==> config.mk <==
export PLATFORM = ihp-sg13g2
export DESIGN_NAME = attack_sequencer
export DESIGN_NICKNAME = d
export VERILOG_FILES = /design/src/rtl/fight_pkg.sv /design/src/rtl/btn_edge_sync.sv /design/src/rtl/attack_sequencer.sv
export SDC_FILE = /design/constraint.sdc
export NUM_CORES = 1
export LEC_CHECK = 0
export BUFFER_PORTS_ARGS = -buffer_cell sg13g2_buf_2
export CORE_AREA = 18 18 90 93
export CTS_BUF_LIST = sg13g2_buf_16
export DETAILED_ROUTE_END_ITERATION = 8
export DIE_AREA = 0 0 108 111
export PLACE_DENSITY_LB_ADDON = 0.2
export SETUP_SLACK_MARGIN = 0.05
export SYNTH_ARGS = -nofsm -noshare
export SYNTH_HDL_FRONTEND = slang
export SYNTH_SLANG_ARGS = --single-unit
==> constraint.sdc <==
create_clock -name clk -period 2.47 [get_ports clk]
set_input_delay 0.1235 -clock clk [delete_from_list [all_inputs] [get_ports clk]]
set_output_delay 0.1235 -clock clk [all_outputs]
set_load 0.01 [all_outputs]
==> src/rtl/fight_pkg.sv <==
// Shared fight definitions: attack codes, sequencer phase encodings and game-state values.
// Used by attack_sequencer and by HealthManagement.
package fight_pkg;

    localparam logic [1:0] ATK_NONE  = 2'b00;
    localparam logic [1:0] ATK_LIGHT = 2'b01;
    localparam logic [1:0] ATK_HEAVY = 2'b10;

    localparam logic [1:0] GS_FIGHT  = 2'b00;

    localparam int CNT_W = 6;

    typedef enum logic [2:0] {
        PH_IDLE     = 3'd0,
        PH_STARTUP  = 3'd1,
        PH_ACTIVE   = 3'd2,
        PH_RECOVERY = 3'd3,
        PH_STUN     = 3'd4
    } phase_t;

    // Terminal count for a phase of n frames; a zero-length phase still lasts one frame.
    function automatic logic [CNT_W-1:0] last_count(input int unsigned n);
        return (n == 0) ? '0 : CNT_W'(n - 1);
    endfunction

endpackage

==> src/rtl/btn_edge_sync.sv <==
// Two-flop synchronizer for an asynchronous button plus a one-clock rising-edge pulse.
module btn_edge_sync (
    input  logic clk,
    input  logic reset,
    input  logic btn,
    output logic rise
);

    logic meta;
    logic sync;
    logic prev;

    always_ff @(posedge clk or negedge reset) begin
        if (!reset) begin
            meta <= 1'b0;
            sync <= 1'b0;
            prev <= 1'b0;
        end else begin
            meta <= btn;
            sync <= meta;
            prev <= sync;
        end
    end

    assign rise = sync & ~prev;

endmodule

==> src/rtl/attack_sequencer.sv <==
// Per-player attack sequencer: button edges -> startup/active/recovery phases counted in frames,
// with a single attack_state pulse per landed attack. Define ATTACK_BUFFER_EN for a one-deep press buffer.
module attack_sequencer
    import fight_pkg::*;
#(
    parameter int unsigned LIGHT_STARTUP  = 2,
    parameter int unsigned LIGHT_ACTIVE   = 3,
    parameter int unsigned LIGHT_RECOVERY = 4,
    parameter int unsigned HEAVY_STARTUP  = 5,
    parameter int unsigned HEAVY_ACTIVE   = 4,
    parameter int unsigned HEAVY_RECOVERY = 10,
    parameter int unsigned STUN_FRAMES    = 8
) (
    input  logic       clk,
    input  logic       reset,
    input  logic       frame_tick,
    input  logic       btn_light,
    input  logic       btn_heavy,
    input  logic       hit_range,
    input  logic       got_hit,
    input  logic [1:0] game_state,
    output logic [1:0] attack_state,
    output logic [2:0] phase,
    output logic       busy
);

    logic light_rise;
    logic heavy_rise;

    btn_edge_sync u_light_sync (
        .clk   (clk),
        .reset (reset),
        .btn   (btn_light),
        .rise  (light_rise)
    );

    btn_edge_sync u_heavy_sync (
        .clk   (clk),
        .reset (reset),
        .btn   (btn_heavy),
        .rise  (heavy_rise)
    );

    phase_t           phase_q,  phase_n;
    logic [CNT_W-1:0] cnt_q,    cnt_n;
    logic [CNT_W-1:0] last_cnt;
    logic [1:0]       kind_q,   kind_n;
    logic [1:0]       atk_q,    atk_n;
    logic             landed_q, landed_n;
`ifdef ATTACK_BUFFER_EN
    logic [1:0]       pend_q,   pend_n;
`endif

    always_comb begin
        last_cnt = '0;
        case (phase_q)
            PH_STARTUP:  last_cnt = (kind_q == ATK_HEAVY) ? last_count(HEAVY_STARTUP)
                                                          : last_count(LIGHT_STARTUP);
            PH_ACTIVE:   last_cnt = (kind_q == ATK_HEAVY) ? last_count(HEAVY_ACTIVE)
                                                          : last_count(LIGHT_ACTIVE);
            PH_RECOVERY: last_cnt = (kind_q == ATK_HEAVY) ? last_count(HEAVY_RECOVERY)
                                                          : last_count(LIGHT_RECOVERY);
            PH_STUN:     last_cnt = last_count(STUN_FRAMES);
            default:     last_cnt = '0;
        endcase
    end

    always_comb begin
        phase_n  = phase_q;
        cnt_n    = cnt_q;
        kind_n   = kind_q;
        landed_n = landed_q;
        atk_n    = ATK_NONE;
`ifdef ATTACK_BUFFER_EN
        pend_n   = pend_q;
`endif
        if (game_state != GS_FIGHT) begin
            phase_n  = PH_IDLE;
            cnt_n    = '0;
            kind_n   = ATK_NONE;
            landed_n = 1'b0;
`ifdef ATTACK_BUFFER_EN
            pend_n   = ATK_NONE;
`endif
        end else if (got_hit) begin
            // Entering (or re-entering) STUN restarts the count and drops any due pulse.
            phase_n  = PH_STUN;
            cnt_n    = '0;
            kind_n   = ATK_NONE;
            landed_n = 1'b0;
`ifdef ATTACK_BUFFER_EN
            pend_n   = ATK_NONE;
`endif
        end else begin
            if (phase_q == PH_ACTIVE && hit_range && !landed_q) begin
                atk_n    = kind_q;
                landed_n = 1'b1;
            end
`ifdef ATTACK_BUFFER_EN
            if (phase_q == PH_RECOVERY) begin
                if (heavy_rise)
                    pend_n = ATK_HEAVY;
                else if (light_rise && pend_q != ATK_HEAVY)
                    pend_n = ATK_LIGHT;
            end
`endif
            case (phase_q)
                PH_IDLE: begin
                    if (heavy_rise || light_rise) begin
                        phase_n  = PH_STARTUP;
                        cnt_n    = '0;
                        kind_n   = heavy_rise ? ATK_HEAVY : ATK_LIGHT;
                        landed_n = 1'b0;
                    end
                end
                default: begin
                    if (frame_tick) begin
                        if (cnt_q == last_cnt) begin
                            cnt_n = '0;
                            case (phase_q)
                                PH_STARTUP:  phase_n = PH_ACTIVE;
                                PH_ACTIVE:   phase_n = PH_RECOVERY;
                                PH_RECOVERY: begin
                                    phase_n = PH_IDLE;
                                    kind_n  = ATK_NONE;
`ifdef ATTACK_BUFFER_EN
                                    if (pend_n != ATK_NONE) begin
                                        phase_n  = PH_STARTUP;
                                        kind_n   = pend_n;
                                        landed_n = 1'b0;
                                        pend_n   = ATK_NONE;
                                    end
`endif
                                end
                                default:     phase_n = PH_IDLE;
                            endcase
                        end else begin
                            cnt_n = cnt_q + 1'b1;
                        end
                    end
                end
            endcase
        end
    end

    always_ff @(posedge clk or negedge reset) begin
        if (!reset) begin
            phase_q  <= PH_IDLE;
            cnt_q    <= '0;
            kind_q   <= ATK_NONE;
            atk_q    <= ATK_NONE;
            landed_q <= 1'b0;
`ifdef ATTACK_BUFFER_EN
            pend_q   <= ATK_NONE;
`endif
        end else begin
            phase_q  <= phase_n;
            cnt_q    <= cnt_n;
            kind_q   <= kind_n;
            atk_q    <= atk_n;
            landed_q <= landed_n;
`ifdef ATTACK_BUFFER_EN
            pend_q   <= pend_n;
`endif
        end
    end

    assign attack_state = atk_q;
    assign phase        = phase_q;
    assign busy         = (phase_q != PH_IDLE);

endmodule

==> out/summary.txt, run 1 <==
Number of global-route vias before repair: 1016
Crit path time final: 1.662 ns
Fmax: 601.5 MHz
Net Count, Synth: 146
Post-CTS setup repair buffer count: 0
Fillers: 302
First-pass GRT wire length: 6271 µm
Yosys warning total: 1
I/O Buffers: 14
Largest net degree at the start of global routing: 9
Via count: 1060
Final hold vios: 0
Top-level I/O count: 15
Initial Utilization: 0.4126
Clock sinks: 20
H-Tree Level Count: 2
Hold bufs inserted after CTS: 0
Hold WS: 0.07982 ns
Synthesized instance count: 137
WL Metal2: 1940 µm
WHS Path Cells: 1
Dpl ws: 0.8794 ns
Final setup margin: 0.8076 ns
Die width: 108 µm
Setup Total Neg Slack: 0 ns
Crit-path max FO: 8
Peak VDD IR: 2742 µV
Total power: 0.8937 mW
Longest Clk Path Bufs: 2
Height of the die: 111 µm
Setup Viol. Count Final: 0
Max-fanout violation count: 0
Status: completed
Latest clock arrival within the worst-skew pair: 0.13 ns
Mapped cell area: 2119 µm²
Initial DRC count: 133
Multi-input gate area in the final layout: 1027 µm²
Clock Tree Root: buf_16
Syn avg cell area: 15.47 µm²
Clock-pin slew on the worst setup and hold paths: 0.02 ns
Die ar.: 11990 µm²
Pwr Density: 361.9 nW/µm²
Period Utilization, post-route: 0.6731
Count of cell types in the netlist: 33
R2r worst-path depth: 9
Area grow syn2layout: 16.52%
GRT Resource Usage Total: 0.04682
Sequential-to-total area share from yosys stat: 0.4624
CP required: 2.47 ns
First-pass DRT Iterations: 4
Flop and latch count out of synthesis: 20
Max Cap Viol: 0
DR DRC count: 0
Placer Congestion: 0.4895
Max Slew Vio Count: 0
Sequential standard cell area: 979.8 µm²
Overflow after GRT: 0
Hold Crit Class: in2reg
Layout cell share with drive strength beyond 1: 0.1635
Worst Setup Start Kind: flip-flop
DRT Wirelength: 3811 µm
Core ar.: 5137 µm²
Worst-margin pin slew: 0.2902 ns
Critical path class: reg2reg
RSZ-0062 raised after global routing: false
Hpwl dp: 2918 µm
Resized Gates After CTS: 0
Reg-to-reg slack, setup: 0.81 ns
Metal4 Wirelength: 185 µm
Crit path DAT: 1.66 ns
Worst Setup End Kind: flip-flop
Setup Skew: 0.001323 ns
CTS tree: done
Slew HR: 0.8843
Wire length on Metal3: 1685 µm
Initial antenna violation count: 0
Tap cells: 0
Vias per std cell: 6.667
N_diodes: 0
DR WL/cell: 23.97 µm
# rows: 19
Leakage power: 180.2 nW
Fin util: 0.4807
Final ANT Viol Nets: 0
CTS buffer count: 5
Fin nets: 170
path summary, 6_finish.rpt:
check                                   from                 to
max                                 phase[1]           cnt_q[3]
min                                btn_light  u_light_sync.meta
max reg2reg                         phase[1]           cnt_q[3]
min reg2reg                u_heavy_sync.meta  u_heavy_sync.sync
max in group asynchronous              reset    attack_state[0]
min in group asynchronous              reset  u_light_sync.meta
synthesized netlist by cell type (all sizes together):
master / count / area share
dfrbpq: 20 / 0.46
o21ai: 15 / 0.064
nor2: 14 / 0.050
nand2: 10 / 0.036
a22oi: 9 / 0.046
inv: 8 / 0.021
nand3: 7 / 0.030
nor2b: 7 / 0.030
nor3: 7 / 0.037
buf: 6 / 0.033
nand2b: 6 / 0.028
a21oi: 4 / 0.017
and2: 4 / 0.017
nand4: 3 / 0.015
xnor2: 3 / 0.021
a21o: 2 / 0.012
and3: 2 / 0.012
mux2: 2 / 0.017
nor4: 2 / 0.015
or3: 2 / 0.013
a221oi: 1 / 0.0069
and4: 1 / 0.0069
nand3b: 1 / 0.0060
or2: 1 / 0.0043
metal layers:
metal	vias to the layer above	track usage	part of all wire
Metal1	541	-	-
Metal2	479	0.1284	0.51
Metal3	40	0.06809	0.44
Metal4	0	0	0.049
Metal5	-	0	0
registers in the layout, summed over array words and instances, names as in the netlist:
register	cells
u_light_sync.meta	1
kind_q	2
phase	3
landed_q	1
u_heavy_sync.sync	1
cnt_q	6
u_heavy_sync.meta	1
attack_state	2
u_light_sync.prev	1
u_light_sync.sync	1
u_heavy_sync.prev	1
where the power goes:
| part | total [mW] | switching, mW | internal [mW] |
|---|---|---|---|
| clock | 0.396 | 0.102 | 0.294 |
| sequential | 0.445 | 0.00231 | 0.443 |
| combinational | 0.0520 | 0.0325 | 0.0195 |
| total | 0.894 | 0.137 | 0.757 |
worst max-delay path, stage by stage, from the launching register on:
cell	delay (ns)
dfrbpq_1	0.19
buf_1	0.15
buf_1	0.18
nor3_2	0.22
inv_1	0.16
nor2_1	0.17
nor2_1	0.07
nor2b_1	0.19
a22oi_1	0.13
o21ai_1	0.06
cells in the final DEF, fill, tap and decap left out, types with 3 or more instances in the layout:
| cell | synthesis | final |
|---|---|---|
| buf_16 | 0 | 5 |
| dfrbpq_1 | 20 | 20 |
| nand3_1 | 7 | 7 |
| a22oi_1 | 9 | 9 |
| o21ai_1 | 15 | 15 |
| nand2_1 | 9 | 9 |
| nor2_1 | 13 | 13 |
| buf_2 | 1 | 14 |
| inv_1 | 8 | 8 |
| and2_1 | 4 | 4 |
| nor3_1 | 5 | 5 |
| buf_1 | 3 | 9 |
| a21oi_1 | 4 | 4 |
| nand2b_1 | 5 | 5 |
| nor2b_1 | 7 | 7 |
| xnor2_1 | 3 | 3 |
| nand4_1 | 3 | 3 |
metrics by stage:
step | instance area [µm²] | cells
2_1_floorplan | 2119 | 137
3_3_place_gp | 2243 | 154
3_5_place_dp | 2243 | 154
4_1_cts | 2469 | 159
5_1_grt | 2469 | 159
6_report | 2469 | 159
cell families (layout without fill, tap and decap cells):
group / count (synthesis) / after routing / share of synthesized area
flip-flops: 20 / 20 / 0.4624
multiplexers: 2 / 2 / 0.01713
AO/OA/AOI/OAI: 31 / 31 / 0.1463
XOR/XNOR: 3 / 3 / 0.02055
buffers and inverters: 14 / 36 / 0.05309
AND/OR/NAND/NOR: 67 / 67 / 0.3006
final cells by class:
| class | count | share of cell area |
|---|---|---|
| multi-input cells | 103 | 0.4159 |
| inverters | 8 | 0.01763 |
| clock buffers | 5 | 0.09184 |
| flip-flops and latches | 20 | 0.3968 |
| repair buffers | 23 | 0.07788 |
No activity file was read; power rests on OpenSTA's default activity.
==> run 2: changes to the inputs <==
clock period = 1.45 ns   (was 2.47 ns; I/O delays follow)
==> out/summary.txt, run 2 (same netlist as run 1, synthesis figures left out) <==
Status: completed
Max-fanout violation count: 0 (unchanged)
Height of the die: 111 µm (unchanged)
Setup Total Neg Slack: 0 ns (unchanged)
Hold Crit Class: in2reg
Placer Congestion: 0.4837 (-1.2%)
Crit path DAT: 1.40 ns (-0.26 ns)
Peak VDD IR: 5263 µV (+92%)
First-pass DRT Iterations: 4 (unchanged)
Max reg flops: 6 (unchanged)
Layout cell share with drive strength beyond 1: 0.1893 (+0.02583)
N_diodes: 0 (unchanged)
Design area: 2564 µm² (+3.8%)
Leakage power: 175.0 nW (-2.9%)
Clock Tree Root: buf_16
I/O Buffers: 14 (unchanged)
Max Slew Vio Count: 0 (unchanged)
Final ANT Viol Nets: 0 (unchanged)
Worst Setup End Kind: flip-flop
Hold bufs inserted after CTS: 0 (unchanged)
# rows: 19 (unchanged)
Overflow after GRT: 0 (unchanged)
Worst-margin pin slew: 0.2415 ns (-0.04864 ns)
Die ar.: 11990 µm² (unchanged)
Fmax: 722.1 MHz (+20%)
Critical path class: reg2reg
Vias per std cell: 6.296 (-5.6%)
Crit-path max FO: 7 (-1)
First-pass GRT wire length: 6523 µm (+4.0%)
DR DRC count: 0 (unchanged)
Die width: 108 µm (unchanged)
Core ar.: 5137 µm² (unchanged)
DR WL/cell: 22.94 µm (-4.3%)
Fin util: 0.4991 (+0.01837)
Initial Utilization: 0.4126 (unchanged)
Commonest non-fill, non-tap cell in the layout: buf_1
Latest clock arrival within the worst-skew pair: 0.13 ns (about the same)
Hpwl dp: 2924 µm (+0.19%)
Largest net degree at the start of global routing: 9 (unchanged)
Final hold vios: 0 (unchanged)
Period Utilization, post-route: 0.9551 (+0.2820)
Clock-pin slew on the worst setup and hold paths: 0.02 ns (about the same)
Crit path time final: 1.385 ns (-0.2776 ns)
Setup Viol. Count Final: 0 (unchanged)
Number of global-route vias before repair: 1112 (+9.4%)
Area grow syn2layout: 20.98%
Fin nets: 180 (+5.9%)
Initial antenna violation count: 0 (unchanged)
DRT Wirelength: 3877 µm (+1.7%)
Initial DRC count: 68 (-49%)
Max Cap Viol: 0 (unchanged)
H-Tree Level Count: 2 (unchanged)
CP required: 1.46 ns (-1.01 ns)
Clock sinks: 20 (unchanged)
Worst Setup Start Kind: flip-flop
Longest Clk Path Bufs: 2 (unchanged)
Post-DP Area: 2275 µm² (+1.5%)
Slew HR: 0.9037 (+0.01940)
Via count: 1064 (+0.38%)
Most frequent cells in the layout: buf_1, dfrbpq_1, o21ai_1, buf_2, nor2_1
Top reg by flops: cnt_q
CTS tree: done
Tap cells: 0 (unchanged)
GRT Resource Usage Total: 0.04853 (+0.001712)
Pwr Density: 598.2 nW/µm² (+65%)
Top-level I/O count: 15 (unchanged)
CTS buffer count: 5 (unchanged)
Setup Skew: 0.003280 ns (+0.001957 ns)
==> run 2: cell count changes in the layout (fill, tap and decap cells not counted), sizes merged <==
cell | before | now
buf | 28 | 38
==> run 2: final timing paths <==
path                            depth (start not counted)              start                end  slack (ns)
worst max-delay path                                    7          kind_q[1]           phase[2]        0.07
worst min-delay path                                    1          btn_heavy  u_heavy_sync.meta        0.03
worst max register to register                          7          kind_q[1]           phase[2]        0.07
worst min register to register                          0  u_heavy_sync.meta  u_heavy_sync.sync        0.19
max in group asynchronous                               2              reset           phase[0]        1.00
min in group asynchronous                               1              reset  u_light_sync.prev        0.16
==> run 2: layout make-up <==
cell class,instances,area (µm²)
sequential,20,987.0
fill,306,2573
clock buffer,5,226.8
multi-input combinational,103,1027
inverter,8,43.55
timing repair buffer,33,279.4
==> run 2: per-layer routing <==
metal | global-route usage | wire length [µm] | vias up
Metal4 | 0.002862 | 189 | 0
Metal5 | 0 | 0 | -
Metal1 | - | - | 567
Metal3 | 0.07364 | 1640 | 28
Metal2 | 0.1259 | 2047 | 469
==> run 2: stage by stage <==
stage	worst slack, ns	hold slack (ns)	total power [mW]	instances
after floorplan	0.2318	0.1047	0.8189	137
after global placement	0.1526	0.1633	0.8531	158
after detailed placement	0.1269	0.1642	0.8555	158
after CTS	0.1179	0.02014	1.537	163
after global routing	-0.03865	0.01701	1.583	169
final	0.06517	0.02849	1.534	169
==> run 2: power by group <==
| part | internal, mW | switching (mW) |
|---|---|---|
| clock | 0.501 | 0.174 |
| combinational | 0.0402 | 0.0580 |
| sequential | 0.756 | 0.00472 |
| total | 1.30 | 0.236 |
==> run 2: critical path: stages (launching register included) <==
cell	delay [ns]
dfrbpq_1	0.22
nand3b_1	0.15
a22oi_1	0.14
xnor2_1	0.12
nor4_2	0.22
nand2_2	0.18
nor3_2	0.15
o21ai_1	0.09
==> run 2: repair_timing <==
item / in CTS / in global routing
endpoints found under the setup margin: 0 / 8
setup buffers: 0 / 6
gates resized for setup: 0 / 6
==> run 3: changes to the inputs <==
clock period = 1.44 ns   (was 1.45 ns; I/O delays follow)
==> out/summary.txt, run 3 (same netlist as run 1, synthesis figures left out) <==
Vias per std cell: 6.374 (+1.2%)
Clock Tree Root: buf_16
Clock-pin slew on the worst setup and hold paths: 0.02 ns (about the same)
WHS Path Cells: 1 (unchanged)
N_diodes: 0 (unchanged)
Crit path time final: 1.306 ns (-0.07930 ns)
Peak VDD IR: 2663 µV (-49%)
CTS tree: done
Internal: 1.310 mW (+0.97%)
Worst-margin pin slew: 0.2357 ns (-0.005787 ns)
Max reg flops: 6 (unchanged)
Die ar.: 11990 µm² (unchanged)
Core ar.: 5137 µm² (unchanged)
CTS buffer count: 5 (unchanged)
DR DRC count: 0 (unchanged)
# rows: 19 (unchanged)
CP required: 1.44 ns (-0.02 ns)
Placer Congestion: 0.4843 (+0.12%)
Slowest cell on crit path: nor4_2
GRT Resource Usage Total: 0.04793 (-0.0005992)
Final hold vios: 0 (unchanged)
H-Tree Level Count: 2 (unchanged)
Die width: 108 µm (unchanged)
Number of global-route vias before repair: 1083 (-2.6%)
Worst Setup End Kind: flip-flop
Setup Viol. Count Final: 0 (unchanged)
Max Cap Viol: 0 (unchanged)
Via count: 1109 (+4.2%)
First-pass DRT Iterations: 4 (unchanged)
Longest Clk Path Bufs: 2 (unchanged)
Status: completed
Dpl ws: 0.05904 ns (-0.06782 ns)
Crit path DAT: 1.31 ns (-0.09 ns)
Top reg by flops: cnt_q
Leakage power: 172.6 nW (-1.4%)
Setup Skew: 0.0008788 ns (-0.002402 ns)
Overflow after GRT: 0 (unchanged)
Initial Utilization: 0.4126 (unchanged)
DRT Wirelength: 4005 µm (+3.3%)
WHS Endpoint: u_heavy_sync.meta
Hpwl dp: 2988 µm (+2.2%)
Most frequent cells in the layout: buf_1, o21ai_1, dfrbpq_1, buf_2, nor2_1
Sw frac: 0.1500 (-0.003989)
DR WL/cell: 23.02 µm (+0.33%)
Latest clock arrival within the worst-skew pair: 0.13 ns (about the same)
Commonest non-fill, non-tap cell in the layout: buf_1
Sequential standard cell area: 988.8 µm² (+0.18%)
Hold WS: 0.02824 ns (-0.0002492 ns)
Slew HR: 0.9060 (+0.002308)
Initial DRC count: 60 (-12%)
Fillers: 309 (+0.98%)
Hold Crit Class: in2reg
First-pass GRT wire length: 6458 µm (-1.0%)
Worst Setup Start Kind: flip-flop
Setup Total Neg Slack: 0 ns (unchanged)
Top-level I/O count: 15 (unchanged)
Critical hold path startpoint: btn_heavy
Height of the die: 111 µm (unchanged)
Fmax: 766.0 MHz (+6.1%)
Pwr Density: 591.1 nW/µm² (-1.2%)
Period Utilization, post-route: 0.9066 (-0.04844)
Clock sinks: 20 (unchanged)
R2r worst-path depth: 8 (+1)
Area grow syn2layout: 23.03%
Logic pwr share: 0.067 (+0.003)
Reg-to-reg slack, setup: 0.13 ns (+0.07 ns)
Share of power burned in registers: 0.497 (about the same)
Crit Reg-Reg Endpoint: cnt_q[3]
I/O Buffers: 14 (unchanged)
RSZ-0062 raised after global routing: false
Max Slew Vio Count: 0 (unchanged)
Largest net degree at the start of global routing: 9 (unchanged)
Final ANT Viol Nets: 0 (unchanged)
CP peak stage delay: 0.21 ns (about the same)
Critical path class: reg2reg
Initial antenna violation count: 0 (unchanged)
Final setup margin: 0.1345 ns (+0.06930 ns)
Fin nets: 185 (+2.8%)
Multi-input gate area in the final layout: 1031 µm² (+0.35%)
Crit-path max FO: 5 (-2)
Max-fanout violation count: 0 (unchanged)
Crit-path cells: nand2b_2 > o21ai_1 > a22oi_1 > nor4_2 > nand2_2 > buf_1 > a22oi_1 > o21ai_1
Net switching power: 0.2312 mW (-2.1%)
Reg-to-reg startpoint: kind_q[0]
Tap cells: 0 (unchanged)
Layout cell share with drive strength beyond 1: 0.2011 (+0.01180)
Clk pwr share: 0.436 (-0.004)
run 3: worst max path at each step:
stage	depth (start not counted)	startpoint	to	slack, ns
after floorplan	8	phase[0]	phase[0]	0.22
after CTS	7	phase[0]	cnt_q[3]	0.05
final	8	kind_q[0]	cnt_q[3]	0.13
after detailed placement	7	kind_q[0]	cnt_q[3]	0.06
after global placement	7	phase[2]	phase[2]	0.14
after global routing	8	kind_q[0]	cnt_q[3]	0.04
run 3: critical path: cells and delay by family, from the launching register on:
family / cells / cell delay (ns)
simple gates: 3 / 0.48
compound gates: 4 / 0.39
flops: 1 / 0.19
buf+inv: 1 / 0.11
run 3: repair_timing:
item,CTS,global route
resized for setup,0,9
pin swaps,1,4
setup endpoints to repair,1,9
hold buffers,0,0
setup buffers,0,10
run 3: final cells by class:
class	count	share of cell area
clock buffer	5	0.08699
sequential	20	0.3793
multi-input combinational	103	0.3953
timing repair buffer	38	0.1218
inverter	8	0.01670
run 3: per-layer routing:
metal | wire, µm | track usage | vias up | share of wire
Metal5 | 0 | 0 | - | 0
Metal4 | 85 | 0 | 0 | 0.021
Metal3 | 1676 | 0.06838 | 21 | 0.42
Metal2 | 2244 | 0.1333 | 514 | 0.56
Metal1 | - | - | 574 | -
run 3: through the flow:
step	area [µm²]	instances	util	power, mW
final	2607	174	0.5076	1.541
after global routing	2607	174	0.5076	1.585
after CTS	2509	164	0.4885	1.540
after detailed placement	2283	159	0.4444	0.8608
after global placement	2283	159	0.4444	0.8597
after floorplan	2119	137	-	0.8246
run 3: power by group through the flow:
stage	registers (mW)	clock network [mW]	logic (mW)
floorplan	0.769	0	0.0560
global placement	0.769	0	0.0905
global route	0.767	0.704	0.114
CTS	0.765	0.683	0.0921
finish	0.766	0.672	0.103
detailed placement	0.770	0	0.0913
